**config.mk**
```make
export PLATFORM = asap7
export DESIGN_NAME = wb_arbiter
export DESIGN_NICKNAME = d
export VERILOG_FILES = /design/src/rtl/levenshtein_pkg.sv /design/src/rtl/wb_timeout_counter.sv /design/src/rtl/wb_arbiter.sv
export SDC_FILE = /design/constraint.sdc
export NUM_CORES = 1
export LEC_CHECK = 0
export BUFFER_PORTS_ARGS = -buffer_cell BUFx2_ASAP7_75t_R
export CORE_MARGIN = 3
export CORE_UTILIZATION = 32
export CORNER = BC
export CTS_CLUSTER_DIAMETER = 50
export DETAILED_ROUTE_END_ITERATION = 8
export PLACE_DENSITY = 0.95
export SYNTH_ARGS = -nofsm -noshare
export SYNTH_HDL_FRONTEND = slang
export SYNTH_SLANG_ARGS = --single-unit
```
**constraint.sdc**
```tcl
# times in ps, capacitances in fF
create_clock -name clk_i -period 250 [get_ports clk_i]
set_input_delay 25 -clock clk_i [delete_from_list [all_inputs] [get_ports clk_i]]
set_output_delay 25 -clock clk_i [all_outputs]
set_load 3 [all_outputs]
```
**src/rtl/levenshtein_pkg.sv**
```systemverilog
`default_nettype none
// ============================================================================
// Module      : levenshtein_pkg
// Description : Types and constants shared by the Wishbone arbiter slice.
//               arb_state_t  - arbiter FSM state (IDLE / OWN0 / OWN1)
//               GRANT_*      - one-hot grant encodings driven on grant_o
//               grant_of()   - maps an arbiter state to its grant encoding
// Revision    : 1.0 - initial release
// ============================================================================
package levenshtein_pkg;

  typedef enum logic [1:0] {
    IDLE = 2'd0,
    OWN0 = 2'd1,
    OWN1 = 2'd2
  } arb_state_t;

  localparam logic [1:0] GRANT_NONE = 2'b00;
  localparam logic [1:0] GRANT_M0   = 2'b01;
  localparam logic [1:0] GRANT_M1   = 2'b10;

  function automatic logic [1:0] grant_of(input arb_state_t state);
    logic [1:0] grant;
    case (state)
      OWN0:    grant = GRANT_M0;
      OWN1:    grant = GRANT_M1;
      default: grant = GRANT_NONE;
    endcase
    return grant;
  endfunction

endpackage
`default_nettype wire

```
**src/rtl/wb_timeout_counter.sv**
```systemverilog
`default_nettype none
// ============================================================================
// Module      : wb_timeout_counter
// Description : 8-bit stall counter. Counts cycles with cnt_en_i high and
//               raises expire_o for one cycle once TIMEOUT_CYCLES stalled
//               cycles have accumulated; the counter then restarts from 0.
// Ports       : clk_i     - clock
//               rst_ni    - asynchronous active-low reset
//               cnt_en_i  - a stalled strobe cycle (count it)
//               clr_i     - response seen or ownership change (restart)
//               expire_o  - single-cycle timeout pulse
// Revision    : 1.0 - initial release
// ============================================================================
module wb_timeout_counter #(
  parameter int TIMEOUT_CYCLES = 255
) (
  input  logic clk_i,
  input  logic rst_ni,
  input  logic cnt_en_i,
  input  logic clr_i,
  output logic expire_o
);

  localparam logic [7:0] c_limit = 8'(TIMEOUT_CYCLES);

  logic [7:0] r_count;

  // Expiry is decoded from the registered count only, so the strobe mask
  // in the arbiter never forms a combinational loop through this block.
  assign expire_o = (r_count == c_limit);

  always_ff @(posedge clk_i or negedge rst_ni) begin
    if (!rst_ni) begin
      r_count <= 8'd0;
    end else if (clr_i || expire_o) begin
      r_count <= 8'd0;
    end else if (cnt_en_i) begin
      r_count <= r_count + 8'd1;
    end
  end

endmodule
`default_nettype wire

```
**src/rtl/wb_arbiter.sv**
```systemverilog
`default_nettype none
// ============================================================================
// Module      : wb_arbiter
// Description : Two-master / one-slave Wishbone arbiter with round-robin
//               selection and bus lock while the owner holds cyc.
//               m0 = host bridge, m1 = Levenshtein engine, s = SRAM/SPI.
// Ports       : clk_i, rst_ni          - clock, async active-low reset
//               m0_* / m1_*            - master request inputs and responses
//               s_*                    - shared slave request / responses
//               grant_o                - one-hot owner, 2'b00 when idle
// Config      : WB_ARBITER_TIMEOUT_EN  - when defined, a stalled strobe is
//               terminated with err after TIMEOUT_CYCLES cycles.
// Revision    : 1.0 - initial release
// ============================================================================
module wb_arbiter
  import levenshtein_pkg::*;
#(
  parameter int ADDR_WIDTH     = 24,
  parameter int TIMEOUT_CYCLES = 255
) (
  input  logic                  clk_i,
  input  logic                  rst_ni,
  // master 0
  input  logic                  m0_cyc_i,
  input  logic                  m0_stb_i,
  input  logic                  m0_we_i,
  input  logic [ADDR_WIDTH-1:0] m0_adr_i,
  input  logic [7:0]            m0_dat_i,
  output logic                  m0_ack_o,
  output logic                  m0_err_o,
  output logic                  m0_rty_o,
  output logic [7:0]            m0_dat_o,
  // master 1
  input  logic                  m1_cyc_i,
  input  logic                  m1_stb_i,
  input  logic                  m1_we_i,
  input  logic [ADDR_WIDTH-1:0] m1_adr_i,
  input  logic [7:0]            m1_dat_i,
  output logic                  m1_ack_o,
  output logic                  m1_err_o,
  output logic                  m1_rty_o,
  output logic [7:0]            m1_dat_o,
  // shared slave
  output logic                  s_cyc_o,
  output logic                  s_stb_o,
  output logic                  s_we_o,
  output logic [ADDR_WIDTH-1:0] s_adr_o,
  output logic [7:0]            s_dat_o,
  input  logic                  s_ack_i,
  input  logic                  s_err_i,
  input  logic                  s_rty_i,
  input  logic [7:0]            s_dat_i,
  // status
  output logic [1:0]            grant_o
);

  arb_state_t r_state;
  arb_state_t w_state_next;
  logic       r_last_m1;      // 1: master 1 was granted most recently
  logic       w_owner_stb;
  logic       w_any_rsp;
  logic       w_expire;

  // --------------------------------------------------------------------------
  // State register and round-robin pointer. Reset leaves r_last_m1 set so
  // master 0 wins the first contended arbitration.
  // --------------------------------------------------------------------------
  always_ff @(posedge clk_i or negedge rst_ni) begin
    if (!rst_ni) begin
      r_state   <= IDLE;
      r_last_m1 <= 1'b1;
    end else begin
      r_state <= w_state_next;
      if (w_state_next == OWN0) begin
        r_last_m1 <= 1'b0;
      end else if (w_state_next == OWN1) begin
        r_last_m1 <= 1'b1;
      end
    end
  end

  // --------------------------------------------------------------------------
  // Next-state logic. An owner keeps the bus for as long as its cyc is high;
  // on release the bus passes straight to a waiting master without IDLE.
  // --------------------------------------------------------------------------
  always_comb begin
    w_state_next = r_state;
    case (r_state)
      IDLE: begin
        if (m0_cyc_i && m1_cyc_i) begin
          w_state_next = r_last_m1 ? OWN0 : OWN1;
        end else if (m0_cyc_i) begin
          w_state_next = OWN0;
        end else if (m1_cyc_i) begin
          w_state_next = OWN1;
        end
      end
      OWN0: begin
        if (!m0_cyc_i) begin
          w_state_next = m1_cyc_i ? OWN1 : IDLE;
        end
      end
      OWN1: begin
        if (!m1_cyc_i) begin
          w_state_next = m0_cyc_i ? OWN0 : IDLE;
        end
      end
      default: w_state_next = IDLE;
    endcase
  end

  assign w_any_rsp = s_ack_i | s_err_i | s_rty_i;

  // --------------------------------------------------------------------------
  // Optional stall timeout
  // --------------------------------------------------------------------------
`ifdef WB_ARBITER_TIMEOUT_EN
  wb_timeout_counter #(
    .TIMEOUT_CYCLES (TIMEOUT_CYCLES)
  ) u_timeout (
    .clk_i    (clk_i),
    .rst_ni   (rst_ni),
    .cnt_en_i (w_owner_stb & ~w_any_rsp),
    .clr_i    (w_any_rsp | (w_state_next != r_state)),
    .expire_o (w_expire)
  );
`else
  assign w_expire = 1'b0;
`endif

  // --------------------------------------------------------------------------
  // Request mux and response routing. Responses are qualified with the
  // owner's live cyc, so a response landing in the cycle the owner drops cyc
  // is discarded rather than leaking to the next owner.
  // --------------------------------------------------------------------------
  always_comb begin
    w_owner_stb = 1'b0;
    s_cyc_o     = 1'b0;
    s_we_o      = 1'b0;
    s_adr_o     = '0;
    s_dat_o     = 8'd0;
    m0_ack_o    = 1'b0;
    m0_err_o    = 1'b0;
    m0_rty_o    = 1'b0;
    m1_ack_o    = 1'b0;
    m1_err_o    = 1'b0;
    m1_rty_o    = 1'b0;
    case (r_state)
      OWN0: begin
        s_cyc_o     = m0_cyc_i;
        w_owner_stb = m0_stb_i;
        s_we_o      = m0_we_i;
        s_adr_o     = m0_adr_i;
        s_dat_o     = m0_dat_i;
        m0_ack_o    = m0_cyc_i & s_ack_i;
        m0_err_o    = m0_cyc_i & (s_err_i | w_expire);
        m0_rty_o    = m0_cyc_i & s_rty_i;
      end
      OWN1: begin
        s_cyc_o     = m1_cyc_i;
        w_owner_stb = m1_stb_i;
        s_we_o      = m1_we_i;
        s_adr_o     = m1_adr_i;
        s_dat_o     = m1_dat_i;
        m1_ack_o    = m1_cyc_i & s_ack_i;
        m1_err_o    = m1_cyc_i & (s_err_i | w_expire);
        m1_rty_o    = m1_cyc_i & s_rty_i;
      end
      default: ;
    endcase
  end

  // The timeout cycle withdraws the strobe so the slave sees no access while
  // the master is being told the transfer failed.
  assign s_stb_o  = w_owner_stb & ~w_expire;

  assign m0_dat_o = s_dat_i;
  assign m1_dat_o = s_dat_i;
  assign grant_o  = grant_of(r_state);

endmodule
`default_nettype wire

```
==> flow_summary_export.csv <==
group,metric,value,unit
synthesis,synth.top_cell.area_share,23.8,%
die,core-area,30.6,um^2
synthesis,synthArstFlopShare,100,%
timing,relSlewSlack,82.0,%
timing,tns,0,ps
final_layout,drive_gt1_share,81.6,%
final_layout,fillers,175,
cts,tritoncts,"built",
timing,hold_violations,0,
timing,rsz0062_at_grt,"false",
synthesis,yosys_register_bits,3,
route,drt_first_pass_iters,4,
synthesis,synth_cells,86,
route,wl_m2,174,um
synthesis,synthMostInstantiatedCell,"BUFx2",
route,drt_iter0_markers,50,
global_route,grt_pass1_wl,896,um
cts,cts_max_level,1,
timing,period_share,80.5,%
setup_path,start_kind,"register",
placement,gp_congestion,0.506,
cts,cts_buffers,3,
synthesis,avgSynthCellArea,0.122,um^2
die,fp.dieArea,137,um^2
worst_hold_path,hp-class,"in -> async",
route,route.detailed.drc,0,
setup_path,cp_max_fo,39,
synthesis,ys_seq_area_share,10.9,%
cts,clock-sinks,3,
placement,hpwlAfterDp,642,um
global_route,grt_usage,5.62,%
synthesis,synth_area,10.5,um^2
setup_path,critical_path_arrival,176,ps
global_route,grt_max_degree,40,
die,io_pins,142,
global_route,grt_pass1_vias,1320,
timing,finClkSkew,0.788,ps
power,cellPowerDensity,13000,mW/mm^2
placement,placed_cells,220,
timing,drv_slew,0,
route,dr_total_vias,1382,
timing,worst_slew_pin_slew,57.4,ps
run_status,status,"finished, final reports clean",
final_layout,final_cells,225,
cts,clk_latency,25,ps
route,ant_nets,0,
route,wirelength,684,um
synthesis,synth_warnings,1,
die,fp.dieH,11.7,um
power,ir_drop,5.12,mV
final_layout,area_delta_synth_final,74.4,%
final_layout,num_antenna_cells,0,
cts,cts_root_buf,"BUFx2",
die,die_width,11.7,um
cts,path_clk_slew,7,ps
synthesis,synthTopCellsByArea,"AO22x1 (24%), AO22x2 (22%), BUFx2 (14%)",
timing,layout_min_cycle_time,201,ps
setup_path,crit_type,"reg -> out",
route,viasPerCell,6.14,
route,wl_per_cell,3.04,um
die,rows,20,
route,wl_m3,188,um
cts,clock_path_buffers,2,
power,p_leak,9.67,nW
placement,portBuffers,117,
timing,fmax,4970,MHz
timing,setup_viol,0,
setup_path,crit_required,225,ps
synthesis,yosys.area.top_type,"AO22x1",
route,wl_m4,202,um
cts,postCtsSetupBuffers,0,
job,drv_cap,0,
setup_path,end_kind,"primary output",
die,initial_core_util,34.2,%
synthesis,yosys.cell_types.count,19,
final_layout,nNetsFinal,269,
synthesis,synth_common_cells,"BUFx2 (20), AO22x1 (19), AO22x2 (16)",
synthesis,synthFlopType,"DFFASRHQNx1",
global_route,grt_overflow_total,0,
-- cell usage in the layout, fill, tap and decap left out, drive strengths merged --
master and n:
INV 4, NOR2 1, OA21 5, AND2 3, AO221 1, AO21 1, AND3 7, DFFASRHQN 3
TIEHI 3, AO22 35, BUF 122
-- state kept, by name, indices dropped and copies added, names as in the netlist --
name	cells
r_last_m1	1
r_state	2
-- timing repair --
item                      CTS  global route
resized for setup           0             0
hold endpoints to repair    3             0
hold buffers                1             0
-- final timing paths --
kind                            start         end  slack, ps  cells after the start
min in group clk_i           m0_cyc_i  r_state[0]         17                      2
hold / removal                 rst_ni  r_state[1]          4                      2
setup / recovery           r_state[1]  s_dat_o[4]         49                      4
max in group asynchronous      rst_ni   r_last_m1        228                      2
hold reg to reg             r_last_m1   r_last_m1         61                      2
setup reg to reg           r_state[1]   r_last_m1        129                      3
-- per-stage QoR --
stage	hold slack (ps)	instance area, um^2	setup WS (ps)	power (mW)	utilization [%]
2_1_floorplan	-0.792	10.6	93.5	0.158	-
3_3_place_gp	20.1	17.9	85.0	0.207	58.4
3_5_place_dp	20.3	17.9	82.9	0.209	58.4
4_1_cts	3.82	18.3	55.1	0.240	59.6
5_1_grt	4.04	18.3	46.4	0.247	59.6
6_report	4.02	18.3	48.7	0.237	59.6
-- critical path, stage by stage (launching register included) --
cell and delay, ps:
DFFASRHQNx1 53, INVx2 12, AND2x4 25, AO22x1 30, BUFx2 18
-- cell type report --
type	count	area, um^2	share of cell area [%]
timing repair buffer	118	8.60	47.1
tie	3	0.131	0.719
multi-input combinational	53	6.69	36.7
sequential	3	1.14	6.23
clock buffer	4	0.292	1.60
inverter	4	0.233	1.28
tap	40	1.17	6.39
-- report_power, final --
| part | leakage, nW | internal, mW | switching [mW] |
|---|---|---|---|
| clock | 0.174 | 0.0209 | 0.00988 |
| combinational | 9.15 | 0.0915 | 0.0899 |
| sequential | 0.345 | 0.0198 | 0.00480 |
| total | 9.67 | 0.132 | 0.105 |
-- logic make-up (layout without fill, tap and decap cells) --
family                 after synthesis  after routing  share of synthesized area (%)
AOI/OAI and AO/OA                   42             42                           53.2
buffers and inverters               29            126                           24.8
and+or+nand+nor                     11             11                           10.7
DFF                                  3              3                           10.9
other                                1              3                          0.418
-- per-layer routing --
layer	track usage, %	vias up
M1	-	508
M2	8.55	635
M3	6.87	156
M4	8.14	75
M5	5.54	8
M6	0.0875	0
M7	0	-
(Power assumes the default switching activity.)
